Note: the PDK is modified. The flow below ran on ASAP7 with modified .lib files, in which the cells' delays, pin capacitances and power were randomly rescaled. The results are therefore not those of the original ASAP7. The other PDK files (.lef, .gds, wire RC) are unchanged.

[src/rtl/dither_gen_lfsr.sv]
// Pseudo-random dither source for the DAC digital path.
// A Fibonacci LFSR with run-time seed load and zero-state protection feeds
// one of four output shapes: off, binary +/-1, uniform (RPDF) or triangular
// (TPDF). The registered sample can be attenuated by an arithmetic right
// shift, and a one-cycle valid strobe follows every sample-rate enable.
module dither_gen_lfsr #(
    parameter int                LFSR_W = 24,
    parameter logic [LFSR_W-1:0] TAPS   = 24'hE10000,
    parameter logic [LFSR_W-1:0] SEED   = 24'h000001,
    parameter int                OUT_W  = 4
) (
    input  logic                    clk,
    input  logic                    rst,
    input  logic                    clk_en,
    input  logic [1:0]              mode,
    input  logic [2:0]              amp,
    input  logic                    seed_load,
    input  logic [LFSR_W-1:0]       seed,
    output logic signed [OUT_W-1:0] dither,
    output logic                    dither_valid,
    output logic                    seed_fault
);

    // Width of each uniform random field taken from the LFSR state.
    localparam int UW = OUT_W - 1;

    typedef enum logic [1:0] {
        MODE_OFF    = 2'b00,
        MODE_BINARY = 2'b01,
        MODE_RPDF   = 2'b10,
        MODE_TPDF   = 2'b11
    } mode_e;

    logic [LFSR_W-1:0]       lfsr;
    logic                    fb;
    logic [2:0]              amp_sh;
    logic signed [OUT_W-1:0] ua_ext;
    logic signed [OUT_W-1:0] ub_ext;
    logic signed [OUT_W-1:0] sample;

    // Feedback bit: parity of the tapped state bits.
    assign fb = ^(lfsr & TAPS);

    // Two signed fields of the current state, sign-extended to the output width.
    assign ua_ext = {{(OUT_W-UW){lfsr[UW-1]}},   lfsr[UW-1:0]};
    assign ub_ext = {{(OUT_W-UW){lfsr[2*UW-1]}}, lfsr[2*UW-1:UW]};

    // Clamp the attenuation so a full-scale shift never exceeds the sign bit.
    always_comb begin
        // NOTE: every always_comb output gets a default first so no path can
        // leave it unassigned and infer a latch.
        amp_sh = amp;
        if (int'(amp) >= OUT_W) begin
            amp_sh = 3'(OUT_W - 1);
        end
    end

    // Shape the next dither sample from the pre-advance LFSR state.
    always_comb begin
        sample = '0;
        case (mode_e'(mode))
            MODE_OFF:    sample = '0;
            MODE_BINARY: sample = lfsr[LFSR_W-1] ? '1 : OUT_W'(1);
            MODE_RPDF:   sample = ua_ext >>> amp_sh;
            MODE_TPDF:   sample = (ua_ext + ub_ext) >>> amp_sh;
            default:     sample = '0;
        endcase
    end

    // LFSR advance, seed load, zero-state recovery and output register.
    always_ff @(posedge clk) begin
        if (rst) begin
            lfsr         <= SEED;
            dither       <= '0;
            dither_valid <= 1'b0;
            seed_fault   <= 1'b0;
        end else begin
            // NOTE: sequential state uses non-blocking assignments; the strobe
            // defaults below are safely overridden by later assignments in the
            // same block because only the last scheduled update takes effect.
            dither_valid <= 1'b0;
            seed_fault   <= 1'b0;
            if (seed_load) begin
                // A zero seed would lock the LFSR, so fall back to SEED.
                if (seed == '0) begin
                    lfsr       <= SEED;
                    seed_fault <= 1'b1;
                end else begin
                    lfsr <= seed;
                end
            end else if (clk_en) begin
                dither_valid <= 1'b1;
                if (lfsr == '0) begin
                    lfsr       <= SEED;
                    dither     <= '0;
                    seed_fault <= 1'b1;
                end else begin
                    lfsr   <= {lfsr[LFSR_W-2:0], fb};
                    dither <= sample;
                end
            end
        end
    end

endmodule

[config.mk]
export PLATFORM = asap7
export DESIGN_NAME = dither_gen_lfsr
export DESIGN_NICKNAME = d
export VERILOG_FILES = /design/src/rtl/dither_gen_lfsr.sv
export SDC_FILE = /design/constraint.sdc
export NUM_CORES = 1
export LEC_CHECK = 0
export BC_NLDM_LIB_FILES = /design/modified/asap7sc7p5t_AO_RVT_FF_nldm_211120.lib /design/modified/asap7sc7p5t_INVBUF_RVT_FF_nldm_220122.lib /design/modified/asap7sc7p5t_OA_RVT_FF_nldm_211120.lib /design/modified/asap7sc7p5t_SIMPLE_RVT_FF_nldm_211120.lib /design/modified/asap7sc7p5t_SEQ_RVT_FF_nldm_220123.lib
export BUFFER_PORTS_ARGS = -buffer_cell BUFx2_ASAP7_75t_R
export CORE_ASPECT_RATIO = 0.75
export CORE_MARGIN = 1
export CORE_UTILIZATION = 51
export CORNER = BC
export CTS_CLUSTER_SIZE = 14
export DETAILED_ROUTE_END_ITERATION = 10
export HOLD_SLACK_MARGIN = 10.0
export PLACE_DENSITY = 0.78
export SETUP_SLACK_MARGIN = 2.0
export SYNTH_ARGS = -nofsm -noshare
export SYNTH_HDL_FRONTEND = slang
export SYNTH_SLANG_ARGS = --single-unit
[constraint.sdc]
# times in ps, capacitances in fF
create_clock -name clk -period 250 [get_ports clk]
set_input_delay 37.5 -clock clk [delete_from_list [all_inputs] [get_ports clk]]
set_output_delay 37.5 -clock clk [all_outputs]
set_load 5 [all_outputs]
[asap7_excerpts/config.mk]
# Some lines of asap7/config.mk
# A value set with ?= is a default, which the design's own settings replace.
export DONT_USE_CELLS          = *x1p*_ASAP7* *xp*_ASAP7*
export DONT_USE_CELLS          += SDF* ICG*
export PLACE_DENSITY ?= 0.60
export MIN_ROUTING_LAYER       ?= M2
export MIN_CLK_ROUTING_LAYER   ?= M4
export MAX_ROUTING_LAYER       ?= M7
[asap7_excerpts/tech.lef]
# Some lines of asap7/lef/asap7_tech_1x_201209.lef
LAYER M2
  TYPE ROUTING ;
  DIRECTION HORIZONTAL ;
  WIDTH 0.018 ;
  PITCH 0.045 0.036 ;
END M2
LAYER M3
  TYPE ROUTING ;
  DIRECTION VERTICAL ;
  PITCH 0.036 ;
  WIDTH 0.018 ;
END M3
LAYER M4
  TYPE ROUTING ;
  DIRECTION HORIZONTAL ;
  PITCH 0.048 ;
  WIDTH 0.024 ;
END M4
LAYER M5
  TYPE ROUTING ;
  DIRECTION VERTICAL ;
  PITCH 0.048 ;
  WIDTH 0.024 ;
END M5
LAYER M6
  TYPE ROUTING ;
  DIRECTION HORIZONTAL ;
  PITCH 0.064 ;
  WIDTH 0.032 ;
END M6
LAYER M7
  TYPE ROUTING ;
  DIRECTION VERTICAL ;
  PITCH 0.064 ;
  WIDTH 0.032 ;
  TYPE ROUTING ;
  DIRECTION VERTICAL ;
END M7
# Some lines of asap7/lef/asap7sc7p5t_28_R_1x_220121a.lef
SITE asap7sc7p5t
  CLASS CORE ;
  SIZE 0.054 BY 0.270 ;
END asap7sc7p5t
[asap7_excerpts/setRC.tcl]
# Some lines of asap7/setRC.tcl
# kohm/um and fF/um, for estimates until the routed wires are extracted.
set_layer_rc -layer M2 -resistance 4.62311E-02 -capacitance 1.84542E-01
set_layer_rc -layer M3 -resistance 3.63251E-02 -capacitance 1.53955E-01
set_layer_rc -layer M4 -resistance 2.03083E-02 -capacitance 1.89434E-01
set_layer_rc -layer M5 -resistance 1.93005E-02 -capacitance 1.71593E-01
set_layer_rc -layer M6 -resistance 1.18619E-02 -capacitance 1.76146E-01
set_layer_rc -layer M7 -resistance 1.25311E-02 -capacitance 1.47030E-01
set_wire_rc -signal -resistance 3.23151E-02 -capacitance 1.73323E-01
set_wire_rc -clock -resistance 5.13971E-02 -capacitance 1.44549E-01
[asap7_excerpts/modified/cells.lib]
/* modified .lib (not the original values) */
/* Excerpt of the modified library that the flow read. Cells: for some kinds of gate, the type with
   the most instances after synthesis (run 1). It also covers part of the worst setup path after
   layout (run 1). Delay tables are given for some arcs of that path, cut to the rows and columns
   near its slews and loads. Of an arc's conditions, only those that set its delay on the path are
   kept. Further tables are examples, with their first few index points only. All files have the
   units and conditions of the first. Everything else is left out. */
/* /design/modified/asap7sc7p5t_AO_RVT_FF_nldm_211120.lib (modified) */
library (asap7sc7p5t_AO_RVT_FF_nldm_211120) {
  delay_model : table_lookup;
  capacitive_load_unit (1,ff);
  leakage_power_unit : "1pW";
  time_unit : "1ps";
  voltage_unit : "1V";
  nom_voltage : 0.77;
  lu_table_template (delay_template_7x7_x1) {
    variable_1 : input_net_transition;
    variable_2 : total_output_net_capacitance;
  }
  power_lut_template (power_template_7x7_x1) {
    variable_1 : input_transition_time;
    variable_2 : total_output_net_capacitance;
  }
  cell (AO21x1_ASAP7_75t_R) {
    area : 0.08748;
    pin (Y) {
      direction : output;
      function : "(A1 * A2) + (B)";
      max_capacitance : 46.08;
      timing () {
        related_pin : "A1";
        timing_sense : positive_unate;
        timing_type : combinational;
        cell_fall (delay_template_7x7_x1) {
          index_1 ("5, 10, 20, 40");
          index_2 ("0.72, 1.44");
          values ( \
            "17.1085, 19.7293", \
            "18.8995, 21.5188", \
            "22.3511, 24.9918", \
            "27.4012, 30.1013" \
          );
        }
      }
    }
    pin (A1) {
      direction : input;
      capacitance : 0.440206;
    }
    pin (A2) {
      direction : input;
      capacitance : 0.450263;
    }
    pin (B) {
      direction : input;
      capacitance : 0.450469;
    }
  }
  cell (AO221x1_ASAP7_75t_R) {
    area : 0.1458;
    pin (Y) {
      direction : output;
      function : "(A1 * A2) + (B1 * B2) + (C)";
      max_capacitance : 46.08;
      timing () {
        related_pin : "A2";
        timing_sense : positive_unate;
        timing_type : combinational;
        when : "(A1 * B1 * !B2 * !C)";
        cell_fall (delay_template_7x7_x1) {
          index_1 ("5, 10");
          index_2 ("0.72, 1.44, 2.88");
          values ( \
            "25.312, 28.382, 33.4988", \
            "26.5644, 29.6521, 34.7648" \
          );
        }
      }
    }
    pin (A1) {
      direction : input;
      capacitance : 0.372323;
    }
    pin (A2) {
      direction : input;
      capacitance : 0.348051;
    }
    pin (B1) {
      direction : input;
      capacitance : 0.405009;
    }
    pin (B2) {
      direction : input;
      capacitance : 0.381686;
    }
    pin (C) {
      direction : input;
      capacitance : 0.379433;
    }
  }
  cell (AO32x1_ASAP7_75t_R) {
    area : 0.11664;
    pin (Y) {
      direction : output;
      function : "(A1 * A2 * A3) + (B1 * B2)";
      max_capacitance : 46.08;
      timing () {
        related_pin : "A2";
        timing_sense : positive_unate;
        timing_type : combinational;
        when : "(A1 * A3 * B1 * !B2)";
        cell_fall (delay_template_7x7_x1) {
          index_1 ("5, 10, 20");
          index_2 ("0.72, 1.44");
          values ( \
            "24.2909, 27.2178", \
            "25.676, 28.6068", \
            "28.4321, 31.3543" \
          );
        }
      }
    }
    pin (A1) {
      direction : input;
      capacitance : 0.394712;
    }
    pin (A2) {
      direction : input;
      capacitance : 0.333513;
    }
    pin (A3) {
      direction : input;
      capacitance : 0.367388;
    }
    pin (B1) {
      direction : input;
      capacitance : 0.344995;
    }
    pin (B2) {
      direction : input;
      capacitance : 0.314593;
    }
  }
  cell (AOI21x1_ASAP7_75t_R) {
    area : 0.11664;
    leakage_power () {
      value : 33.9329;
    }
    pin (Y) {
      direction : output;
      function : "(!A1 * !B) + (!A2 * !B)";
      max_capacitance : 23.04;
      internal_power () {
        related_pin : "B";
        when : "(!A1 * !A2)";
        rise_power (power_template_7x7_x1) {
          index_1 ("5, 10");
          index_2 ("0.36, 0.72");
          values ( \
            "0.610624, 0.619614", \
            "0.600348, 0.605336" \
          );
        }
      }
    }
    pin (A1) {
      direction : input;
      capacitance : 0.880251;
    }
    pin (A2) {
      direction : input;
      capacitance : 0.773737;
    }
    pin (B) {
      direction : input;
      capacitance : 0.88155;
    }
  }
}
/* /design/modified/asap7sc7p5t_INVBUF_RVT_FF_nldm_220122.lib (modified) */
library (asap7sc7p5t_INVBUF_RVT_FF_nldm_211120) {
  lu_table_template (delay_template_7x7_x1) {
    variable_1 : input_net_transition;
    variable_2 : total_output_net_capacitance;
  }
  cell (BUFx2_ASAP7_75t_R) {
    area : 0.0729;
    leakage_power () {
      value : 40.8799;
    }
    pin (Y) {
      direction : output;
      function : "A";
      max_capacitance : 92.16;
    }
    pin (A) {
      direction : input;
      capacitance : 0.398159;
    }
  }
  cell (BUFx3_ASAP7_75t_R) {
    area : 0.08748;
    pin (Y) {
      direction : output;
      function : "A";
      max_capacitance : 92.16;
      timing () {
        related_pin : "A";
        timing_sense : positive_unate;
        timing_type : combinational;
        cell_fall (delay_template_7x7_x1) {
          index_1 ("20, 40");
          index_2 ("1.44, 2.88, 5.76");
          values ( \
            "20.7544, 22.732, 26.0711", \
            "26.392, 28.528, 32.0152" \
          );
        }
      }
    }
    pin (A) {
      direction : input;
      capacitance : 0.478524;
    }
  }
  cell (INVx1_ASAP7_75t_R) {
    area : 0.04374;
    leakage_power () {
      value : 22.179;
    }
    pin (Y) {
      direction : output;
      function : "!A";
      max_capacitance : 46.08;
      timing () {
        related_pin : "A";
        timing_sense : negative_unate;
        timing_type : combinational;
        cell_rise (delay_template_7x7_x1) {
          index_1 ("5, 10");
          index_2 ("0.72, 1.44, 2.88");
          values ( \
            "8.80318, 12.1505, 18.705", \
            "11.3083, 15.0008, 21.5258" \
          );
        }
      }
    }
    pin (A) {
      direction : input;
      capacitance : 0.683716;
    }
  }
}
/* /design/modified/asap7sc7p5t_OA_RVT_FF_nldm_211120.lib (modified) */
library (asap7sc7p5t_OA_RVT_FF_nldm_211120) {
  lu_table_template (delay_template_7x7_x1) {
    variable_1 : input_net_transition;
    variable_2 : total_output_net_capacitance;
  }
  power_lut_template (power_template_7x7_x1) {
    variable_1 : input_transition_time;
    variable_2 : total_output_net_capacitance;
  }
  cell (OA211x2_ASAP7_75t_R) {
    area : 0.11664;
    leakage_power () {
      value : 59.3298;
    }
    pin (Y) {
      direction : output;
      function : "(A1 * B * C) + (A2 * B * C)";
      max_capacitance : 92.16;
      timing () {
        related_pin : "A1";
        timing_sense : positive_unate;
        timing_type : combinational;
        cell_rise (delay_template_7x7_x1) {
          index_1 ("5, 10, 20");
          index_2 ("1.44, 2.88, 5.76");
          values ( \
            "20.327, 23.3557, 28.358", \
            "21.8176, 24.7459, 29.7722", \
            "24.6877, 27.687, 32.6945" \
          );
        }
      }
      internal_power () {
        related_pin : "C";
        when : "(!A1 * A2 * B)";
        rise_power (power_template_7x7_x1) {
          index_1 ("5, 10, 20");
          index_2 ("1.44, 2.88");
          values ( \
            "0.345876, 0.354917", \
            "0.342668, 0.351404", \
            "0.338687, 0.346067" \
          );
        }
      }
    }
    pin (A1) {
      direction : input;
      capacitance : 0.384228;
    }
    pin (A2) {
      direction : input;
      capacitance : 0.404997;
    }
    pin (B) {
      direction : input;
      capacitance : 0.310282;
    }
    pin (C) {
      direction : input;
      capacitance : 0.317555;
    }
  }
}
/* /design/modified/asap7sc7p5t_SIMPLE_RVT_FF_nldm_211120.lib (modified) */
library (asap7sc7p5t_SIMPLE_RVT_FF_nldm_250407) {
  lu_table_template (delay_template_7x7) {
    variable_1 : input_net_transition;
    variable_2 : total_output_net_capacitance;
  }
  cell (AND5x1_ASAP7_75t_R) {
    area : 0.11664;
    cell_leakage_power : 35.2758;
    leakage_power () {
      value : 35.2758;
    }
    pin (Y) {
      direction : output;
      function : "(A * B * C * D * E)";
      max_capacitance : 368.64;
      timing () {
        related_pin : "A";
        timing_sense : positive_unate;
        timing_type : combinational;
        cell_rise (delay_template_7x7) {
          index_1 ("5, 10");
          index_2 ("5.76, 11.52, 23.04");
          values ( \
            "39.0761, 55.1684, 85.9479", \
            "40.2393, 56.3202, 87.1141" \
          );
        }
      }
    }
    pin (A) {
      direction : input;
      capacitance : 0.486572;
    }
    pin (B) {
      direction : input;
      capacitance : 0.448094;
    }
    pin (C) {
      direction : input;
      capacitance : 0.446878;
    }
    pin (D) {
      direction : input;
      capacitance : 0.446601;
    }
    pin (E) {
      direction : input;
      capacitance : 0.481948;
    }
  }
  cell (FAx1_ASAP7_75t_R) {
    area : 0.20412;
    cell_leakage_power : 91.6209;
    leakage_power () {
      value : 91.6209;
    }
    pin (CON) {
      direction : output;
      function : "(!A * !B) + (!A * !CI) + (!B * !CI)";
      max_capacitance : 46.08;
      timing () {
        related_pin : "A";
        timing_sense : negative_unate;
        timing_type : combinational;
        when : "(!B * CI)";
        cell_fall (delay_template_7x7) {
          index_1 ("5, 10, 20");
          index_2 ("1.44, 2.88");
          values ( \
            "15.9799, 22.5839", \
            "17.2203, 23.8373", \
            "19.4928, 26.1158" \
          );
        }
      }
    }
    pin (SN) {
      direction : output;
      function : "(A * B * !CI) + (A * !B * CI) + (!A * B * CI) + (!A * !B * !CI)";
      max_capacitance : 46.08;
    }
    pin (A) {
      direction : input;
      capacitance : 1.92068;
    }
    pin (B) {
      direction : input;
      capacitance : 2.10746;
    }
    pin (CI) {
      direction : input;
      capacitance : 1.55221;
    }
  }
  cell (NAND2x1_ASAP7_75t_R) {
    area : 0.08748;
    cell_leakage_power : 44.5439;
    leakage_power () {
      value : 44.5439;
    }
    pin (Y) {
      direction : output;
      function : "(!A) + (!B)";
      max_capacitance : 46.08;
      timing () {
        related_pin : "A";
        timing_sense : negative_unate;
        timing_type : combinational;
        cell_rise (delay_template_7x7) {
          index_1 ("5, 10");
          index_2 ("0.72, 1.44");
          values ( \
            "7.75494, 9.7572", \
            "9.39398, 11.4082" \
          );
        }
      }
    }
    pin (A) {
      direction : input;
      capacitance : 1.06819;
    }
    pin (B) {
      direction : input;
      capacitance : 1.06974;
    }
  }
  cell (NOR2x1_ASAP7_75t_R) {
    area : 0.08748;
    cell_leakage_power : 18.3492;
    leakage_power () {
      value : 18.3492;
    }
    pin (Y) {
      direction : output;
      function : "(!A * !B)";
      max_capacitance : 46.08;
      timing () {
        related_pin : "A";
        timing_sense : negative_unate;
        timing_type : combinational;
        cell_rise (delay_template_7x7) {
          index_1 ("5, 10, 20");
          index_2 ("0.72, 1.44");
          values ( \
            "8.58054, 10.9695", \
            "10.1218, 12.587", \
            "12.1074, 15.0466" \
          );
        }
      }
    }
    pin (A) {
      direction : input;
      capacitance : 0.936918;
    }
    pin (B) {
      direction : input;
      capacitance : 0.949603;
    }
  }
  cell (OR2x2_ASAP7_75t_R) {
    area : 0.08748;
    pin (Y) {
      direction : output;
      function : "(A) + (B)";
      max_capacitance : 92.16;
      timing () {
        related_pin : "A";
        timing_sense : positive_unate;
        timing_type : combinational;
        cell_rise (delay_template_7x7) {
          index_1 ("10, 20, 40");
          index_2 ("1.44, 2.88");
          values ( \
            "18.5379, 21.2865", \
            "21.9795, 24.7279", \
            "26.9665, 29.7694" \
          );
        }
      }
    }
    pin (A) {
      direction : input;
      capacitance : 0.447813;
    }
    pin (B) {
      direction : input;
      capacitance : 0.446193;
    }
  }
  cell (OR4x1_ASAP7_75t_R) {
    area : 0.10206;
    cell_leakage_power : 45.7544;
    leakage_power () {
      value : 45.7544;
    }
    pin (Y) {
      direction : output;
      function : "(A) + (B) + (C) + (D)";
      max_capacitance : 46.08;
    }
    pin (A) {
      direction : input;
      capacitance : 0.512405;
    }
    pin (B) {
      direction : input;
      capacitance : 0.478643;
    }
    pin (C) {
      direction : input;
      capacitance : 0.477621;
    }
    pin (D) {
      direction : input;
      capacitance : 0.491746;
    }
  }
  cell (XNOR2x2_ASAP7_75t_R) {
    area : 0.16038;
    cell_leakage_power : 58.6587;
    leakage_power () {
      value : 58.6587;
    }
    pin (Y) {
      direction : output;
      function : "(A * B) + (!A * !B)";
      max_capacitance : 92.16;
      timing () {
        related_pin : "A";
        timing_sense : non_unate;
        timing_type : combinational;
        cell_rise (delay_template_7x7) {
          index_1 ("5, 10, 20");
          index_2 ("1.44, 2.88, 5.76");
          values ( \
            "24.675, 27.3732, 32.2175", \
            "26.0499, 28.7546, 33.5939", \
            "28.4564, 31.1575, 36.0094" \
          );
        }
      }
    }
    pin (A) {
      direction : input;
      capacitance : 0.833325;
    }
    pin (B) {
      direction : input;
      capacitance : 0.781042;
    }
  }
}
/* /design/modified/asap7sc7p5t_SEQ_RVT_FF_nldm_220123.lib (modified) */
library (asap7sc7p5t_SEQ_RVT_FF_nldm_220123) {
  lu_table_template (delay_template_7x7) {
    variable_1 : input_net_transition;
    variable_2 : total_output_net_capacitance;
  }
  power_lut_template (passive_power_template_7x1) {
    variable_1 : input_transition_time;
  }
  cell (DFFHQNx1_ASAP7_75t_R) {
    area : 0.2916;
    leakage_power () {
      value : 97.9537;
    }
    pin (QN) {
      direction : output;
      function : "IQN";
      max_capacitance : 46.08;
      timing () {
        related_pin : "CLK";
        timing_sense : non_unate;
        timing_type : rising_edge;
        cell_rise (delay_template_7x7) {
          index_1 ("20, 40");
          index_2 ("0.72, 1.44");
          values ( \
            "68.584, 74.6172", \
            "75.2915, 81.3358" \
          );
        }
      }
    }
    pin (CLK) {
      direction : input;
      capacitance : 0.454149;
      internal_power () {
        when : "(!D * !QN)";
        fall_power (passive_power_template_7x1) {
          index_1 ("5, 10, 20");
          values ( \
            "0.832129, 0.825412, 0.819434" \
          );
        }
      }
    }
    pin (D) {
      direction : input;
      capacitance : 0.540574;
    }
    ff (IQN,IQNN) {
      clocked_on : "CLK";
      next_state : "!D";
    }
  }
}
Results with the modified .lib:
=== The excerpt's cells in the synthesized netlist (run 1) ===
{| class="wikitable"
|+ Instances and area
! cell !! number !! area of all instances (um^2)
|-
| INVx1 || 31 || 1.356
|-
| DFFHQNx1 || 30 || 8.748
|-
| NOR2x1 || 29 || 2.537
|-
| NAND2x1 || 27 || 2.362
|-
| AOI21x1 || 24 || 2.799
|-
| OA211x2 || 24 || 2.799
|-
| BUFx2 || 14 || 1.021
|-
| AO21x1 || 6 || 0.525
|-
| OR4x1 || 5 || 0.510
|-
| XNOR2x2 || 4 || 0.642
|-
| AND5x1 || 3 || 0.350
|-
| AO221x1 || 2 || 0.292
|-
| AO32x1 || 2 || 0.233
|-
| OR2x2 || 2 || 0.175
|-
| FAx1 || 1 || 0.204
|-
| BUFx3 || 1 || 0.087
|-
| types not in the excerpt (17) || 41 || 4.768
|-
| all cells || 246 || 29.408
|}

=== Worst setup path after layout (run 1), arc by arc ===
Loads are pin plus wire capacitance. Wire resistance can move a delay away from a plain table lookup.

* Path kind: reg2reg
* Clock arrival at the launching flip-flop: 42.3 ps

{| class="wikitable"
|+ Arc by arc
! cell !! timing arc !! edge in and out !! input wire delay (ps) !! slew at the input (ps) !! output load (fF) !! cell delay (ps) !! arrival at the output (ps)
|-
| DFFHQNx1 || CLK to QN || rise to rise || 0.0 || 23.4 || 1.00 || 72.1 || 114.4
|-
| OR2x2 || A to Y || rise to rise || 0.0 || 25.7 || 2.01 || 24.5 || 138.9
|-
| FAx1 || A to CON || rise to fall || 0.1 || 11.6 || 1.59 || 18.2 || 157.3
|-
| BUFx3 || A to Y || fall to fall || 0.1 || 34.8 || 1.83 || 25.4 || 182.9
|-
| OR4x1 || B to Y || fall to fall || 0.2 || 9.2 || 0.89 || 29.5 || 212.5
|-
| AO21x1 || A1 to Y || fall to fall || 0.1 || 12.6 || 0.52 || 19.0 || 231.7
|-
| AO221x1 || A2 to Y || fall to fall || 0.0 || 7.7 || 0.56 || 25.3 || 257.0
|-
| AO32x1 || A1 to Y || fall to fall || 0.0 || 9.7 || 0.39 || 22.7 || 279.8
|-
| AO32x1 || A2 to Y || fall to fall || 0.0 || 8.6 || 0.59 || 24.8 || 304.6
|}

* Arrival: 304.6 ps
* Required time: 293.4 ps
* Path slack: -11.2 ps

Results with the modified .lib:
==> out/metrics.yaml, run 1 <==
finish:
  final_area_sq_um: 35.8
  seqCellArea_sq_um: 8.75
  multiInputGateArea_sq_um: 17.2
  fillers: 305
  final_cells: 358
  diodes: 0
  fin_util: 0.635
  drive_gt1_frac: 0.413
  fin_nets: 344
  area_growth_pct: 21.6
power_and_ir_drop:
  netSwitchingFraction: 0.220
  power.density_mw_per_mm2: 15600
  power_frac_comb: 0.284
  p_int_uw: 436
  pwr-share-seq: 0.411
  ir_drop_v: 0.00583
  pwr-share-clk: 0.305
  fin_total_pwr_uw: 559
  p_leak_nw: 11.7
  p_switching_uw: 123
logic_synthesis:
  ys_warn_count: 1
  synth_seq_cells: 30
  synth_area_sq_um: 29.4
  synth_nets: 280
  synth_seq_area_share: 0.297
  ys_types: 33
  syn_area_per_cell_sq_um: 0.120
  synthCells: 246
floorplanning:
  die_y_microns: 8.58
  initial_core_util: 0.522
  placeableCoreArea_sq_um: 56.3
  die_x_microns: 10.8
  rows: 24
  ios: 39
  die-area_sq_um: 92.3
clocking:
  path_clk_slew_ps: 23
  clock_latency_ps: 43
  clkSinkCount: 30
  cts_resized: 0
  htree_levels: 2
  cts_made_buffers: 5
  cts_tree: "built"
  clockBufferDepth: 2
  cts_root_buf: "BUFx2"
setup_path:
  crit_required_ps: 293
  cp_num_buf_inv: 1
  critical_path_class: "register to register"
  startpoint_type: "register"
  crit_fanout: 3
  path_delay_family: "compound AO/OA/AOI/OAI gates"
  crit_arrival_ps: 305
  crit_chain: "OR2x2 -> FAx1 -> BUFx3 -> OR4x1 -> AO21x1 -> AO221x1 -> AO32x1 -> AO32x1"
  ff2ff_setup_slack_ps: -11
  critPathMaxStageDelay_ps: 72
  slowest_stage: "DFFHQNx1"
  crit_top_cell: "AO32x1"
  end_kind: "register"
run:
  drv_cap: 0
global_route:
  grtUsageTotal: 0.0812
  grt_pass1_vias: 2183
  grt_pass1_wl_microns: 963
  overflow: 0
  grt_max_degree: 26
outcome:
  status: "complete, but fails checks"
  violations: "negative setup slack"
detailed_routing:
  drt-total-wl_microns: 579
  viasPerCell: 6.57
  drt_pass1_iterations: 4
  ant_nets: 0
  vias: 2351
  drc: 0
  wl_per_cell_microns: 1.62
  first_iter_violations: 79
sta:
  slew_headroom: 0.765
  setup_violations: 3
  timing_hold_violations_final: 0
  fin_crit_ps: 261
  fin_tns_setup_ps: -23.0
  rsz0062_at_grt: "true"
  hold_ws_ps: 15.7
  max_freq_mhz: 3830
  maxSlewViolCount: 0
  worst_slack_ps: -11.2
  worst_pin_slew_ps: 75.3
  skew_ps: 3.35
  fin_crit_sh: 1.04
hold_path:
  hp-class: "input port to register"
place:
  dp_hpwl_microns: 439
  io_buffers: 38
  pre_cts_ws_ps: -14.5
  dp_cells: 323
  routabilityCongestion: 0.529
  place_area_sq_um: 32.7
-- cell type report --
| class | count | area share |
|---|---|---|
| clock buffer | 7 | 0.0265 |
| inverter | 33 | 0.0424 |
| multi-input combinational | 162 | 0.482 |
| sequential | 30 | 0.245 |
| tap | 48 | 0.0392 |
| timing repair buffer | 78 | 0.166 |
-- tightest hold or removal path, cell delays in order --
cell and delay, ps:
BUFx2 15, AO21x1 16, AOI221x1 12
-- layer usage --
layer | global-route usage | vias up | routed length [microns]
M4 | 0.0284 | 32 | 47
M6 | 0 | 0 | 0
M3 | 0.148 | 133 | 271
M1 | - | 960 | -
M7 | 0 | - | 0
M2 | 0.187 | 1226 | 228
M5 | 0.0338 | 0 | 32
-- logic make-up after synthesis --
logic type               Yosys count  synth area share
AND/OR/NAND/NOR                   84             0.265
flip-flops                        30             0.297
buffers and inverters             54             0.117
adder cells (fa/ha/maj)            1           0.00694
XOR/XNOR                           5            0.0273
AO/OA/AOI/OAI                     72             0.286
-- cells in the final DEF, fill, tap and decap left out, types with 2 or more instances in the layout --
cell type,instances
BUFx2,67
INVx1,31
DFFHQNx1,30
NOR2x1,29
NAND2x1,27
OA211x2,24
AOI21x1,24
BUFx3,16
OA21x2,7
AO21x1,6
OR4x1,5
OR3x1,5
XNOR2x2,4
OAI21x1,4
AND4x1,3
AND5x1,3
OR5x1,3
AND3x1,3
OR2x2,2
AO221x1,2
AOI221x1,2
AO32x1,2
-- cells in the mapped netlist (all sizes together) --
| cell | n | area share |
|---|---|---|
| NAND3 | 1 | 0.0055 |
| AOI211 | 1 | 0.0059 |
| INV | 33 | 0.052 |
| NAND2 | 28 | 0.085 |
| FA | 1 | 0.0069 |
| OR2 | 3 | 0.0099 |
| OA21 | 7 | 0.024 |
| AND3 | 3 | 0.0089 |
| AO21 | 6 | 0.018 |
| XNOR2 | 4 | 0.022 |
| AND2 | 1 | 0.0030 |
| AND5 | 3 | 0.012 |
| OR5 | 3 | 0.012 |
| OR3 | 5 | 0.015 |
| OAI21 | 4 | 0.016 |
| AOI21 | 24 | 0.095 |
| AND4 | 3 | 0.010 |
| AO221 | 2 | 0.0099 |
| DFFHQN | 30 | 0.30 |
| OR4 | 5 | 0.017 |
| BUF | 21 | 0.065 |
| AO32 | 2 | 0.0079 |
| XOR2 | 1 | 0.0055 |
| AOI221 | 2 | 0.014 |
| OA211 | 24 | 0.095 |
| NOR2 | 29 | 0.086 |
-- final timing paths --
kind / startpoint / to / cells after the start
min reg2reg: dither[1] / dither[1] / 1
max: lfsr[0] / dither[0] / 8
max reg2reg: lfsr[0] / dither[0] / 8
min: amp[0] / dither[1] / 3
-- power by group through the flow --
stage	clock [mW]	sequential, mW	combinational [mW]
floorplan	0	0.237	0.123
global placement	0	0.238	0.145
detailed placement	0	0.238	0.146
CTS	0.172	0.230	0.157
global route	0.178	0.231	0.164
finish	0.171	0.230	0.159
-- flip-flops by register name, indices dropped and copies added (netlist names) --
name	cells
dither_valid	1
dither	4
seed_fault	1
lfsr	24
-- timing repair --
item | in CTS | in global routing
setup buffers | 3 | 1
pin swaps | 3 | 3
endpoints found under the hold margin | 23 | 3
setup endpoints to repair | 3 | 3
gates cloned | 0 | 0
hold buffers | 23 | 1
(Power assumes the default switching activity.)
==> inputs of run 2 (changes only) <==
SETUP_SLACK_MARGIN = 40.0   (was 2.0)
Results with the modified .lib:
==> run 2 against run 1 <==
First-iteration DRC count decreased by 10%. Critical endpoint unchanged. Largest cell class unchanged. Sequential share of layout area fell by 0.25 points. Worst hold slack lost 0.88 ps. The flow still finishes with violations (negative setup slack).
==> out/metrics.yaml, run 2 (synthesis results as in run 1) <==
clocking:
  cts_root_buf: "BUFx2"
  clock_latency_ps: 44
  htree_levels: 2
  path_clk_slew_ps: 26
  cts_tree: "built"
  cts_made_buffers: 5
  clkSinkCount: 30
  clockBufferDepth: 2
power_and_ir_drop:
  power.density_mw_per_mm2: 14100
  p_leak_nw: 12.0
  ir_drop_v: 0.00364
place:
  dp_hpwl_microns: 447
  routabilityCongestion: 0.559
  io_buffers: 38
  pre_cts_ws_ps: -17.4
setup_path:
  critical_path_class: "register to register"
  crit_fanout: 3
  crit_arrival_ps: 293
  startpoint_type: "register"
  crit_required_ps: 279
  end_kind: "register"
floorplanning:
  initial_core_util: 0.522
  ios: 39
  die-area_sq_um: 92.3
  die_x_microns: 10.8
  die_y_microns: 8.58
  rows: 24
  placeableCoreArea_sq_um: 56.3
finish:
  reg.largest.list: "lfsr (24), dither (4)"
  top_register: "lfsr"
  area_growth_pct: 23.0
  final_common_cell: "BUFx2"
  diodes: 0
  drive_gt1_frac: 0.432
  fin_nets: 348
  final_cell_mix: "BUFx2, INVx1, NOR2x1, DFFHQNx1, NAND2x1"
  largest_reg_flops: 24
sta:
  rsz0062_at_grt: "true"
  fin_crit_sh: 1.06
  skew_ps: 3.36
  max_freq_mhz: 3790
  hold_ws_ps: 14.8
  fin_tns_setup_ps: -46.1
  timing_hold_violations_final: 0
  worst_pin_slew_ps: 75.4
  fin_crit_ps: 264
  maxSlewViolCount: 0
  worst_slack_ps: -13.9
  setup_violations: 4
  slew_headroom: 0.764
detailed_routing:
  viasPerCell: 6.58
  drt_pass1_iterations: 3
  wl_per_cell_microns: 1.64
  ant_nets: 0
  vias: 2388
  drt-total-wl_microns: 596
  first_iter_violations: 71
  drc: 0
outcome:
  violations: "negative setup slack"
  status: "complete, but fails checks"
hold_path:
  hp-class: "input port to register"
global_route:
  grt_pass1_vias: 2269
  grtUsageTotal: 0.0817
  overflow: 0
  grt_pass1_wl_microns: 976
  grt_max_degree: 26
run:
  drv_cap: 0
-- run 2: layout make-up --
class / instances / area, sq um
fill: 275 / 20.2
multi-input combinational: 162 / 17.5
sequential: 30 / 8.76
timing repair buffer: 82 / 6.40
inverter: 33 / 1.52
tap: 48 / 1.40
clock buffer: 6 / 0.510
clock inverter: 2 / 0.131
-- run 2: path summary, 6_finish.rpt --
check                           slack, ps         to      start  cells past startpoint
worst max register to register        -14  dither[0]    lfsr[4]                      8
worst max-delay path                  -14  dither[0]    lfsr[4]                      8
worst min register to register         71  dither[1]  dither[1]                      1
worst min-delay path                   15   lfsr[20]   seed[20]                      4
-- run 2: critical path, cell delays in order, from the launching register on --
cell and delay [ps]:
DFFHQNx1 86, FAx1 31, BUFx3 26, BUFx6f 16, NAND2x2 8, AO21x1 16
AO221x1 23, AO32x1 21, AO32x1 22
-- run 2: through the flow --
stage / power, mW / instance area, sq um / utilization / instances
6_report: 0.510 / 36.2 / 0.642 / 363
5_1_grt: 0.524 / 36.2 / 0.642 / 363
2_1_floorplan: 0.360 / 29.4 / - / 246
4_1_cts: 0.506 / 35.6 / 0.633 / 359
3_3_place_gp: 0.385 / 32.9 / 0.585 / 325
3_5_place_dp: 0.386 / 32.9 / 0.585 / 325
-- run 2: power by group --
| part | leakage, nW | switching [mW] | internal (mW) |
|---|---|---|---|
| sequential | 3.16 | 0.0114 | 0.220 |
| clock | 0.219 | 0.0610 | 0.0546 |
| combinational | 8.59 | 0.0578 | 0.106 |
| total | 12.0 | 0.130 | 0.380 |
-- run 2: metal layers --
metal | track usage | part of all wire | routed length [microns]
M6 | 0 | 0 | 0
M2 | 0.187 | 0.39 | 233
M5 | 0.0329 | 0.050 | 30
M7 | 0 | 0 | 0
M3 | 0.151 | 0.47 | 279
M4 | 0.0288 | 0.087 | 52
-- run 2: repair_timing --
action,CTS,global route
setup buffers,3,4
endpoints found under the setup margin,6,7
hold endpoints to repair,23,0
gates resized for setup,2,2
pin swaps,8,5
hold buffers,23,0
==> inputs of run 3 (changes only) <==
ABC_AREA = 1   (was default)
CORE_MARGIN = 1.2   (was 1)
Results with the modified .lib:
==> run 3 against run 2 <==
The flow still finishes with violations (negative setup slack). Clock power fell by 12%. Sequential cell count stayed put. Global-route usage fell by 1.2 points. Clock skew shrank 1.2 ps. Critical path type unchanged. Largest cell class unchanged.
==> out/metrics.yaml, run 3 <==
logic_synthesis:
  synth_area_leader_cell: "DFFHQNx1"
  yosys-top-cells-count: "DFFHQNx1, INVx1, AO22x1"
  synth_top_cell_area_share: 0.309
  synthFlopType: "DFFHQNx1"
  synth_nets: 261
  synth_area_sq_um: 28.3
  yosys-top-cells-area: "DFFHQNx1, AO22x1, AO21x1, AOI21x1, AND2x2"
  synthCells: 227
  syn_area_per_cell_sq_um: 0.125
  post-synth-top-count-cell: "DFFHQNx1"
  ys_warn_count: 1
  synth_seq_cells: 30
  ys_types: 36
  synth-async-reset-ratio: 0
  synth_seq_area_share: 0.309
setup_path:
  startpoint_type: "register"
  critical_path_class: "register to register"
  crit_arrival_ps: 279
  end_kind: "register"
  slowest_stage: "DFFHQNx1"
  crit_top_cell: "AOI21x1"
  critPathMaxStageDelay_ps: 74
  crit_fanout: 2
  crit_required_ps: 277
  crit-reg2reg-launch: "lfsr[3]"
  crit_chain: "INVx1 -> NAND2x1 -> FAx1 -> AND3x2 -> NOR2x1 -> AOI21x1 -> OA21x2 -> OAI21x1 -> AOI21x1"
  startpoint: "lfsr[3]"
sta:
  fin_crit_sh: 1.01
  worst_slack_ps: -2.05
  maxSlewViolCount: 0
  max_freq_mhz: 3970
  setup_violations: 2
  skew_ps: 2.17
  fin_crit_ps: 252
  worst_pin_slew_ps: 59.8
  slew_headroom: 0.813
  rsz0062_at_grt: "true"
  fin_tns_setup_ps: -4.07
  timing_hold_violations_final: 0
finish:
  area_growth_pct: 16.1
  final_cells: 320
  final_common_cell: "BUFx2"
  reg.largest.list: "lfsr (24), dither (4)"
  top_register: "lfsr"
  final_area_sq_um: 32.8
  diodes: 0
  final_cell_mix: "BUFx2, DFFHQNx1, INVx1, AO22x1, AO21x1"
  drive_gt1_frac: 0.383
  largest_reg_flops: 24
  fillers: 295
  fin_nets: 308
floorplanning:
  die-area_sq_um: 97.3
  rows: 23
  ios: 39
  die_y_microns: 8.85
  die_x_microns: 11.0
  placeableCoreArea_sq_um: 53.0
  initial_core_util: 0.534
detailed_routing:
  ant_nets: 0
  drc: 0
  first_iter_violations: 28
  m2Wirelength_microns: 222
  viasPerCell: 6.66
  vias: 2131
  wl_m3_microns: 217
  drt-total-wl_microns: 528
  wl_m4_microns: 61
  wl_per_cell_microns: 1.65
  drt_pass1_iterations: 2
outcome:
  violations: "negative setup slack"
  status: "complete, but fails checks"
run:
  drv_cap: 0
place:
  io_buffers: 38
  routabilityCongestion: 0.546
  dp_cells: 305
  dp_hpwl_microns: 410
  place_area_sq_um: 31.6
hold_path:
  hp-start: "mode[1]"
  hp-class: "input port to register"
clocking:
  cts_root_buf: "BUFx2"
  htree_levels: 2
  cts_tree: "built"
  clkSinkCount: 30
  path_clk_slew_ps: 22
  clockBufferDepth: 2
  cts_made_buffers: 5
  clock_latency_ps: 41
global_route:
  overflow: 0
  grt_pass1_vias: 1991
  grtUsageTotal: 0.0697
  grt_pass1_wl_microns: 882
  grt_max_degree: 26
power_and_ir_drop:
  p_leak_nw: 10.6
  ir_drop_v: 0.00524
  power.density_mw_per_mm2: 14300
[run 3: cell types whose count changed in the layout (fill, tap and decap cells not counted), sizes merged, moves of 4 or more]
cell,change
AO22,+21
AO21,+12
NOR2,-12
AND2,+15
NAND2,-18
OR3,-5
OA211,-23
AOI21,-12
AND3,+8
BUF,-27
OAI21,+4
[run 3: worst paths after layout]
kind                                   to  slack, ps  cells after the start
worst min register to register  dither[3]         69                      1
worst max-delay path            dither[1]         -2                      9
worst min-delay path            dither[1]         15                      3
worst max register to register  dither[1]         -2                      9
[run 3: layout make-up]
type                       count  area, sq um  area share
timing repair buffer          54         4.14       0.126
multi-input combinational    149         16.4       0.499
inverter                      34         1.66      0.0506
sequential                    30         8.76       0.267
tap                           46         1.34      0.0409
clock buffer                   7        0.539      0.0164
[run 3: worst max-delay path, delay by kind of cell (launching register included)]
family,cells,cell delay [ps]
DFF,1,74
buffers and inverters,1,21
adders and majority gates,1,43
AOI/OAI and AO/OA,4,48
and+or+nand+nor,3,51
[run 3: per-stage QoR]
| step | power, mW | hold WS [ps] | utilization | setup slack (ps) |
|---|---|---|---|---|
| after global routing | 0.482 | 13.7 | 0.619 | -12.4 |
| final | 0.469 | 15.4 | 0.619 | -2.05 |
| after detailed placement | 0.370 | 50.9 | 0.596 | -4.34 |
| after floorplan | 0.347 | 38.7 | - | -11.3 |
| after global placement | 0.369 | 50.8 | 0.596 | -0.847 |
| after CTS | 0.467 | 10.1 | 0.615 | -1.66 |
[run 3: cells by family (layout without fill, tap and decap cells)]
family,Yosys count,count (layout),share of synthesized area
buffers and inverters,48,95,0.111
flip-flops,30,30,0.309
XOR/XNOR,6,6,0.0346
AO/OA/AOI/OAI,73,73,0.294
adder cells (fa/ha/maj),1,1,0.00722
AND/OR/NAND/NOR,69,69,0.243
[run 3: repair_timing]
item,4_1_cts,5_1_grt
hold buffers,1,1
gates resized for setup,1,0
setup endpoints to repair,6,5
endpoints found under the hold margin,3,1
pin swaps,4,4
setup buffers,4,2
[run 3: power breakdown]
group / internal (mW) / switching, mW / leakage, nW
logic: 0.0904 / 0.0510 / 7.27
clock network: 0.0512 / 0.0505 / 0.164
registers: 0.219 / 0.00659 / 3.17
[run 3: routing by layer]
layer,up-vias,share of wire,track usage
M6,0,0,0
M7,-,0,0
M5,0,0.049,0.0253
M3,142,0.41,0.116
M1,859,-,-
M4,27,0.12,0.0287
M2,1103,0.42,0.172
